<file path="src/rtl/risc_ctrl.sv">
// Instruction-cycle sequencer for the 8-bit RISC core: fetches the two-byte
// instruction, latches its opcode and issues registered control strobes.
module risc_ctrl (
  input  logic       clk,
  input  logic       rst_n,
  input  logic       ena,
  input  logic [2:0] opcode,
  input  logic       zero,
  output logic       rd,
  output logic       wr,
  output logic       load_ir,
  output logic       inc_pc,
  output logic       load_pc,
  output logic       alu_ena,
  output logic       load_acc,
  output logic       datactl_ena,
  output logic       halt,
  output logic       fetch
);

  localparam logic [3:0] ST_IDLE = 4'd0;
  localparam logic [3:0] ST_S0   = 4'd1;
  localparam logic [3:0] ST_S1   = 4'd2;
  localparam logic [3:0] ST_S2   = 4'd3;
  localparam logic [3:0] ST_S3   = 4'd4;
  localparam logic [3:0] ST_S4   = 4'd5;
  localparam logic [3:0] ST_S5   = 4'd6;
  localparam logic [3:0] ST_S6   = 4'd7;
  localparam logic [3:0] ST_S7   = 4'd8;

  localparam logic [2:0] OP_HLT = 3'b000;
  localparam logic [2:0] OP_SKZ = 3'b001;
  localparam logic [2:0] OP_ADD = 3'b010;
  localparam logic [2:0] OP_AND = 3'b011;
  localparam logic [2:0] OP_XOR = 3'b100;
  localparam logic [2:0] OP_LDA = 3'b101;
  localparam logic [2:0] OP_STO = 3'b110;
  localparam logic [2:0] OP_JMP = 3'b111;

  logic [3:0] state_q, state_d;
  logic [2:0] op_q, op_d;
  logic       skip_q, skip_d;

  logic rd_q, rd_d;
  logic wr_q, wr_d;
  logic load_ir_q, load_ir_d;
  logic inc_pc_q, inc_pc_d;
  logic load_pc_q, load_pc_d;
  logic alu_ena_q, alu_ena_d;
  logic load_acc_q, load_acc_d;
  logic datactl_ena_q, datactl_ena_d;
  logic halt_q, halt_d;
  logic fetch_q, fetch_d;

  logic is_alu;
  logic is_sto;
  logic is_jmp;
  logic is_hlt;
  logic do_skip;

  always_comb begin
    state_d = ST_IDLE;
    case (state_q)
      ST_IDLE: state_d = ena ? ST_S0 : ST_IDLE;
      ST_S0:   state_d = ST_S1;
      ST_S1:   state_d = ST_S2;
      ST_S2:   state_d = ST_S3;
      ST_S3:   state_d = ST_S4;
      ST_S4:   state_d = ST_S5;
      ST_S5:   state_d = ST_S6;
      ST_S6:   state_d = ST_S7;
      ST_S7:   state_d = ena ? ST_S0 : ST_IDLE;
      default: state_d = ST_IDLE;
    endcase
  end

  // opcode and zero are sampled on one edge each; everything else ignores them.
  assign op_d   = (state_q == ST_S2) ? opcode : op_q;
  assign skip_d = (state_q == ST_S3) ? zero : skip_q;

  // Decode uses the values being latched this edge so the S3/S4 strobes are not a cycle late.
  assign is_alu  = (op_d == OP_ADD) || (op_d == OP_AND) ||
                   (op_d == OP_XOR) || (op_d == OP_LDA);
  assign is_sto  = (op_d == OP_STO);
  assign is_jmp  = (op_d == OP_JMP);
  assign is_hlt  = (op_d == OP_HLT);
  assign do_skip = (op_d == OP_SKZ) && skip_d;

  always_comb begin
    rd_d          = 1'b0;
    wr_d          = 1'b0;
    load_ir_d     = 1'b0;
    inc_pc_d      = 1'b0;
    load_pc_d     = 1'b0;
    alu_ena_d     = 1'b0;
    load_acc_d    = 1'b0;
    datactl_ena_d = 1'b0;
    halt_d        = 1'b0;
    fetch_d       = 1'b0;
    case (state_d)
      ST_S0, ST_S1: begin
        rd_d      = 1'b1;
        load_ir_d = 1'b1;
        inc_pc_d  = 1'b1;
        fetch_d   = 1'b1;
      end
      ST_S2: fetch_d = 1'b1;
      ST_S3: begin
        fetch_d = 1'b1;
        halt_d  = is_hlt;
      end
      ST_S4: begin
        rd_d          = is_alu;
        alu_ena_d     = is_alu;
        datactl_ena_d = is_sto;
        load_pc_d     = is_jmp;
        inc_pc_d      = do_skip;
        halt_d        = is_hlt;
      end
      ST_S5: begin
        rd_d          = is_alu;
        load_acc_d    = is_alu;
        datactl_ena_d = is_sto;
        wr_d          = is_sto;
        load_pc_d     = is_jmp;
        inc_pc_d      = do_skip;
        halt_d        = is_hlt;
      end
      ST_S6: begin
        datactl_ena_d = is_sto;
        halt_d        = is_hlt;
      end
      ST_S7: halt_d = is_hlt;
      default: ;
    endcase
  end

  always_ff @(posedge clk or negedge rst_n) begin
    if (!rst_n) begin
      state_q       <= ST_IDLE;
      op_q          <= OP_HLT;
      skip_q        <= 1'b0;
      rd_q          <= 1'b0;
      wr_q          <= 1'b0;
      load_ir_q     <= 1'b0;
      inc_pc_q      <= 1'b0;
      load_pc_q     <= 1'b0;
      alu_ena_q     <= 1'b0;
      load_acc_q    <= 1'b0;
      datactl_ena_q <= 1'b0;
      halt_q        <= 1'b0;
      fetch_q       <= 1'b0;
    end else begin
      state_q       <= state_d;
      op_q          <= op_d;
      skip_q        <= skip_d;
      rd_q          <= rd_d;
      wr_q          <= wr_d;
      load_ir_q     <= load_ir_d;
      inc_pc_q      <= inc_pc_d;
      load_pc_q     <= load_pc_d;
      alu_ena_q     <= alu_ena_d;
      load_acc_q    <= load_acc_d;
      datactl_ena_q <= datactl_ena_d;
      halt_q        <= halt_d;
      fetch_q       <= fetch_d;
    end
  end

  assign rd          = rd_q;
  assign wr          = wr_q;
  assign load_ir     = load_ir_q;
  assign inc_pc      = inc_pc_q;
  assign load_pc     = load_pc_q;
  assign alu_ena     = alu_ena_q;
  assign load_acc    = load_acc_q;
  assign datactl_ena = datactl_ena_q;
  assign halt        = halt_q;
  assign fetch       = fetch_q;

endmodule

</file>
<file path="config.mk">
export PLATFORM = ihp-sg13g2
export DESIGN_NAME = risc_ctrl
export DESIGN_NICKNAME = d
export VERILOG_FILES = /design/src/rtl/risc_ctrl.sv
export SDC_FILE = /design/constraint.sdc
export NUM_CORES = 1
export LEC_CHECK = 0
export BUFFER_PORTS_ARGS = -buffer_cell sg13g2_buf_2
export CAP_MARGIN = 5
export CORE_AREA = 35 35 98 101
export CTS_CLUSTER_SIZE = 8
export DETAILED_ROUTE_END_ITERATION = 8
export DIE_AREA = 0 0 133 136
export GPL_ROUTABILITY_DRIVEN = 0
export MAX_ROUTING_LAYER = Metal4
export SYNTH_ARGS = -nofsm -noshare
export SYNTH_HDL_FRONTEND = slang
export SYNTH_SLANG_ARGS = --single-unit
</file>
<file path="constraint.sdc">
create_clock -name clk -period 0.8 [get_ports clk]
set_clock_uncertainty 0.1 [all_clocks]
set_input_delay 0 -clock clk [delete_from_list [all_inputs] [get_ports clk]]
set_output_delay 0 -clock clk [all_outputs]
set_load 0.05 [all_outputs]
</file>
Yosys cells after proc, flatten, opt, wreduce, memory -nomap -nowiden
Cells that the tools add are included.
- flip-flop bits (word level): 18
- equality and inequality tests: 23
- muxes and demuxes: 14
- reductions and logical operators: 12
- operators with widths (cell ; count):
    $eq 4x3->1 const B ; 8
    $pmux 4 s8 ; 1
    $eq 4x2->1 const B ; 4
    $eq 3x3->1 const B ; 4
    $mux 1 ; 10
    $eq 4x1->1 const B ; 2
    $eq 4x4->1 const B ; 2
    $eq 3x2->1 const B ; 2
    $reduce_or 2->1 ; 3
    $reduce_or 5->1 ; 1
    $logic_not 4->1 ; 1
    $pmux 1 s2 ; 2
    $reduce_or 4->1 ; 1
    $eq 3x1->1 const B ; 1
    $logic_not 3->1 ; 1
    $logic_or 1x1->1 ; 3
    $mux 3 ; 1
    $reduce_or 3->1 ; 1
    $logic_and 1x1->1 ; 1

Longest topological paths before layout
Gate-level depths: netlist of the first run.
- word-level depth: 7
- depth in mapped cells: 5

Worst setup path before layout of the first run
Ideal clock, no wire load.
- kind: register to register
- start: register state_q[0]
- end: register load_pc_q, in the netlist load_pc
- data arrival time: 0.647 ns
- path slack: -0.066 ns
- stages on the path, launching flop included: 6
- path buffers: 1
- clock period less this slack: 0.866 ns
- cells stage by stage: dfrbpq_1 -> nand2_2 -> or3_1 -> buf_4 -> mux2_1 -> nor2b_2
- word-level cells in the longest chain between the ends: 6
- elaborated cells on any way between the ends: 17
- classes of those cells: 11 x eq/ne; 3 x mux; 3 x reduce/logical
- RTL lines (what ; RTL line ; source):
    from (decl) ; 40 ; logic [3:0] state_q, state_d;
    from (signal assigned) ; 154 ; state_q <= state_d;
    $eq 4x4->1 or $logic_not 4->1 (tied branches) ; 63 ; case (state_q)
    $reduce_or 2->1 (no source line) ; n/a ;
    $pmux 4 s8 ; 63 ;
    $eq 4x3->1 ; 100 ; case (state_d)
    $reduce_or 2->1 (no source line) ; n/a ;
    $mux 1 * ; 100 ;
    net load_pc_d ; 48 ; logic load_pc_q, load_pc_d;
    to (signal assigned) ; 161 ; load_pc_q <= load_pc_d;
    to (decl) ; 48 ;
The timed path passes the listed nets; every way through them passes the cells marked *.

Worst setup path after layout of the first run
Ends and elaborated chain as after synthesis.

==> metrics, run 1 <==
clock transition at the registers of the reported paths 70 ps; Worst slew margin 0.942; Core ar. 3800 um2; TritonCTS Buffers 5; wire length on Metal2 1600 um; max-fanout violation count 0; Inst Count DP 98; CP Cell Sequence nand2_2, or3_1, mux2_1, nor2b_2; Rows 16; placed wire-length estimate 2110 um; YS warnings 1; filler cell count 218; critical path class reg2reg; leading area contributor after synthesis dfrbpq_1; HP Class in2reg; Util after Layout 0.527; Max Clk Rate 1100 MHz; drt drc 0; final wirelength 2940 um; nets 125; port buffer count 16; H-Tree Depth 2; Remaining Overflow, GRT 0; clock sink count 18; syn_area_per_cell 20.0 um2; vias in the first global route 654; worst hold slack 17.4 ps; Net Count, Synth 80; CP delay by family, top simple AND/OR/NAND/NOR gates; TritonCTS clock tree done; CP max-delay cell or3_1; Crit Path Max Fanout 5; ANT cells 0; failing checks negative setup slack; vias per std cell 5.50; outcome finished with violations; initial core utilization 0.384; RSZ-0062 raised after global routing yes; DR iter-0 viols 16; routed length on Metal3 1280 um; max incr delay on CP 230 ps; top post-synthesis cells by area dfrbpq_1 (60%), mux2_1 (7.5%), nor3_1 (5.0%), o21ai_1 (3.1%), nand2_1 (2.5%); Bufs on Longest Clock Path 2; Tmin final 912 ps; top-count cell post-synth dfrbpq_1; CP Launch Type flip-flop; Die Ht 136 um; LEAKAGE 126 nW; Fin Setup TNS -1040 ps; synth-to-layout area growth 37.3%; worst slew pin tran 145 ps; fin worst setup slack -112 ps; Cell Count, Final, Fillers Out 119; Die ar. 18100 um2; Post-synth top cells dfrbpq_1 (18), nor3_1 (8), mux2_1 (6); antenna viol nets, final 0; final hold vios 0; cell area after synthesis 1460 um2; Pre-antenna DRT Iters 4; CP arrival 890 ps; sequential share of the synthesized area 0.604; Buf/Inv on CP 0; I/O pins 17; initial antenna violation count 0; share of cells above drive strength 1 0.387; Maximum Capacitance Violations 0; WL/cell 24.7 um; Die X 133 um; Mapped Cells 73; Cell Pwr Density 1870 nW/um2; Final Total Pwr 0.00375 W; Tap Count 0; pin count of the biggest net entering global routing 9; Final setup viols 15; period utilisation layout 1.14; maximum vdd drop 0.0116 V; Metal4 WL 58 um; Cell variety after synth 23; Global Route Usage Sum 0.0311; Synth Register Bits 18; fin. max-slew vios 0; first-pass GRT wire length 4180 um; Worst Path Required 780 ps; Top FF cell, synth dfrbpq_1; DR vias 655; Yosys top cell area share 0.604; Critical Path Sink Type flip-flop; Clk Latency, worst-skew pair 200 ps; CTS Root Buffer Type buf_2
layout make-up:
class	instances	area, um2	share of cell area
clock buffer	6	52.6	0.0263
clock inverter	2	10.9	0.00543
inverter	5	29.0	0.0145
multi-input combinational	46	553	0.276
sequential	18	889	0.444
timing repair buffer	42	468	0.234
sequential cells by signal, indices dropped and copies added (netlist names):
| register | cells |
|---|---|
| datactl_ena | 1 |
| alu_ena | 1 |
| skip_q | 1 |
| load_acc | 1 |
| load_pc | 1 |
| halt | 1 |
| inc_pc | 1 |
| load_ir | 1 |
| state_q | 4 |
| fetch | 1 |
| rd | 1 |
| op_q | 3 |
| wr | 1 |
cells by family (layout without fill, tap and decap cells):
kind of cell | count (synthesis) | count (layout) | synth area share
XOR/XNOR | 3 | 3 | 0.0299
AND/OR/NAND/NOR | 30 | 30 | 0.189
flip-flops | 18 | 18 | 0.604
buffers and inverters | 9 | 55 | 0.0560
AO/OA/AOI/OAI | 7 | 7 | 0.0460
multiplexers | 6 | 6 | 0.0746
cell usage in the layout, fill, tap and decap left out, drive strengths merged:
cell	instances
dfrbpq	18
a21o	1
nor2b	2
or3	2
a21oi	1
xor2	1
nand2	6
nor4	2
o21ai	5
nand2b	1
nor2	5
inv	7
buf	42
or2	1
xnor2	2
dlygate4sd3	6
mux2	6
and2	3
nor3	8
stage by stage:
step                      setup WS, ps  cell area (um2)
after detailed placement         -77.4             1680
after CTS                         -121             1920
final                             -112             2000
after global routing              -150             2000
after global placement           -62.1             1680
after floorplan                  -59.6             1480
final timing paths:
kind	endpoint	slack, ps	depth (start not counted)	startpoint
worst max-delay path	load_pc	-110	4	state_q[0]
worst min-delay path	inc_pc	20	5	opcode[2]
worst max register to register	load_pc	-110	4	state_q[0]
worst min register to register	skip_q	260	1	skip_q
max in group asynchronous	wr	100	3	rst_n
min in group asynchronous	fetch	290	2	rst_n
where the power goes:
part           internal [W]  switching, W
registers           0.00171      0.000128
logic              0.000738      0.000813
clock network      0.000146      0.000208
metal layers:
| metal | vias to the layer above | track usage | share of wire |
|---|---|---|---|
| Metal1 | 346 | - | - |
| Metal2 | 295 | 0.0535 | 0.54 |
| Metal3 | 14 | 0.0379 | 0.44 |
| Metal4 | 0 | 0 | 0.020 |
| Metal5 | - | - | 0 |
tightest hold or removal path: stages:
cell and delay (ps):
buf_2 60, or2_1 70, nor4_2 40, a21oi_1 60, o21ai_1 70
timing repair:
item / CTS / global route
setup buffers: 2 / 6
gates resized for setup: 9 / 9
hold endpoints to repair: 14 / 0
pin swaps: 3 / 12
setup endpoints to repair: 16 / 17
hold buffers: 6 / 0
(Power assumes the default switching activity.)
==> run 2, diff against run 1 <==
BUFFER_PORTS_ARGS = unset   (was -buffer_cell sg13g2_buf_2)
DONT_BUFFER_PORTS = 1   (was unset)
==> metrics, run 2 (same netlist as run 1, synthesis figures left out) <==
Final setup viols 15 (unchanged); commonest cells after routing, fill and taps aside dfrbpq_1 (14), buf_2 (13), buf_1 (9); worst hold slack 223 ps (+206 ps); clock transition at the registers of the reported paths 60 ps (about the same); Die X 133 um (unchanged); Clk Latency, worst-skew pair 200 ps (about the same); Die Ht 136 um (unchanged); failing checks negative setup slack; Core ar. 3800 um2 (unchanged); worst slew pin tran 223 ps (+78.1 ps); DR vias 581 (-11%); critical path class reg2reg; sw frac 0.305 (-0.00114); clock power share 0.097 (+0.003); Remaining Overflow, GRT 0 (unchanged); Fin Setup TNS -1040 ps (-6.53 ps); CTS Root Buffer Type buf_2; Worst slew margin 0.911 (-0.0312); CP arrival 890 ps (about the same); port buffer count 0 (-16); final wirelength 2660 um (-9.5%); initial core utilization 0.384 (unchanged); vias per std cell 5.75 (+4.5%); max-fanout violation count 0 (unchanged); Bufs on Longest Clock Path 2 (unchanged); filler cell count 213 (-2.3%); final hold vios 0 (unchanged); Tmin final 913 ps (+0.777 ps); Pre-antenna DRT Iters 4 (unchanged); Global Route Usage Sum 0.0282 (-0.00292); pin count of the biggest net entering global routing 19 (+10); Critical Path Sink Type flip-flop; logic gate share of total power 0.304 (-0.110); period utilisation layout 1.14 (about the same); commonest non-fill, non-tap cell in the layout dfrbpq_1; fin. max-slew vios 0 (unchanged); CP max-delay cell or3_2; Maximum Capacitance Violations 0 (unchanged); max incr delay on CP 220 ps (about the same); vias in the first global route 561 (-14%); Placed Instance Area 1510 um2 (-10%); TritonCTS clock tree done; NetSw 0.00107 W (-6.4%); clock sink count 18 (unchanged); Max Clk Rate 1100 MHz (about the same); Util after Layout 0.473 (-0.0534); I/O pins 17 (unchanged); Crit Path Max Fanout 5 (unchanged); outcome finished with violations; register area 889 um2 (unchanged); crit path to load_pc; drt drc 0 (unchanged); area of the multi-input gates 544 um2 (-1.6%); Tap Count 0 (unchanged); Cell Pwr Density 1950 nW/um2 (+4.5%); Die ar. 18100 um2 (unchanged); antenna viol nets, final 0 (unchanged); worst flop-to-flop path endpoint load_pc; FF-to-FF setup slack -110 ps (about the same); share of cells above drive strength 1 0.297 (-0.0895); first-pass GRT wire length 3710 um (-11%); Rows 16 (unchanged); CP Cell Sequence nand2_2, or3_2, mux2_1, nor2b_2; Largest regs state_q (4), op_q (3); nets 107 (-14%); initial antenna violation count 0 (unchanged); HP Class in2reg; ANT cells 0 (unchanged); Top reg by flops state_q; RSZ-0062 raised after global routing yes; TritonCTS Buffers 5 (unchanged); WL/cell 26.3 um (+6.7%); maximum vdd drop 0.00878 V (-24%); Worst Path Required 780 ps (about the same); synth-to-layout area growth 23.4%; final instance area 1800 um2 (-10%); placed wire-length estimate 1910 um (-9.7%); Int Power 0.00244 W (-5.9%); LEAKAGE 137 nW (+9.3%); fin worst setup slack -113 ps (-0.777 ps); H-Tree Depth 2 (unchanged); launching point of the worst reg2reg path state_q[1]; CP Launch Type flip-flop; depth of the worst register-to-register path 4 (unchanged); CP startpoint state_q[1]; DR iter-0 viols 10 (-6); max FFs per register 4 (unchanged); Flop pwr share 0.599 (+0.107)
run 2: cell count changes in the layout (fill, tap and decap cells not counted), sizes merged:
cell / delta
buf: -18
run 2: per-layer routing:
metal   routed length (um)  GRT usage  up-vias
Metal5                   0          -        -
Metal4                  31          0        0
Metal3                1200     0.0324        8
Metal1                   -          -      311
Metal2                1430     0.0510      262
run 2: worst min-delay path by stage:
stage	cells past startpoint	from	slack, ps	endpoint
after floorplan	0	rst_n	-3	alu_ena
after global placement	0	rst_n	10	state_q[2]
after detailed placement	0	rst_n	10	state_q[2]
after CTS	2	zero	220	skip_q
after global routing	2	zero	220	skip_q
final	2	zero	220	skip_q
run 2: cell type report:
class                           instances  share of cell area
Clock buffer                            6              0.0292
Clock inverter                          2             0.00605
Inverter                                5              0.0151
Multi-Input combinational cell         46               0.302
Sequential cell                        18               0.494
Timing Repair Buffer                   24               0.153
run 2: through the flow:
step,power [W],setup WS (ps),std cells
floorplan,0.00276,-59.6,73
global placement,0.00293,-56.1,80
detailed placement,0.00295,-80.6,80
CTS,0.00351,-115,99
global route,0.00368,-152,101
finish,0.00352,-113,101
run 2: power by group through the flow:
stage / Sequential (W) / Clock, W / Combinational [W]
after floorplan: 0.00207 / 0 / 0.000687
after global placement: 0.00212 / 0 / 0.000814
after detailed placement: 0.00212 / 0 / 0.000828
after CTS: 0.00211 / 0.000355 / 0.00104
after global routing: 0.00214 / 0.000383 / 0.00115
final: 0.00211 / 0.000342 / 0.00107
run 2: what timing repair did:
item                                   4_1_cts  5_1_grt
setup endpoints to repair                   15       33
pin swaps                                    4        5
resized for setup                           12        8
hold buffers                                 6        0
setup buffers                                5        2
endpoints found under the hold margin       29        0
run 2: critical path: cells and delay by family (launching register included):
family	cells	cell delay (ps)
flops	1	210
mux	1	150
simple gates	3	320
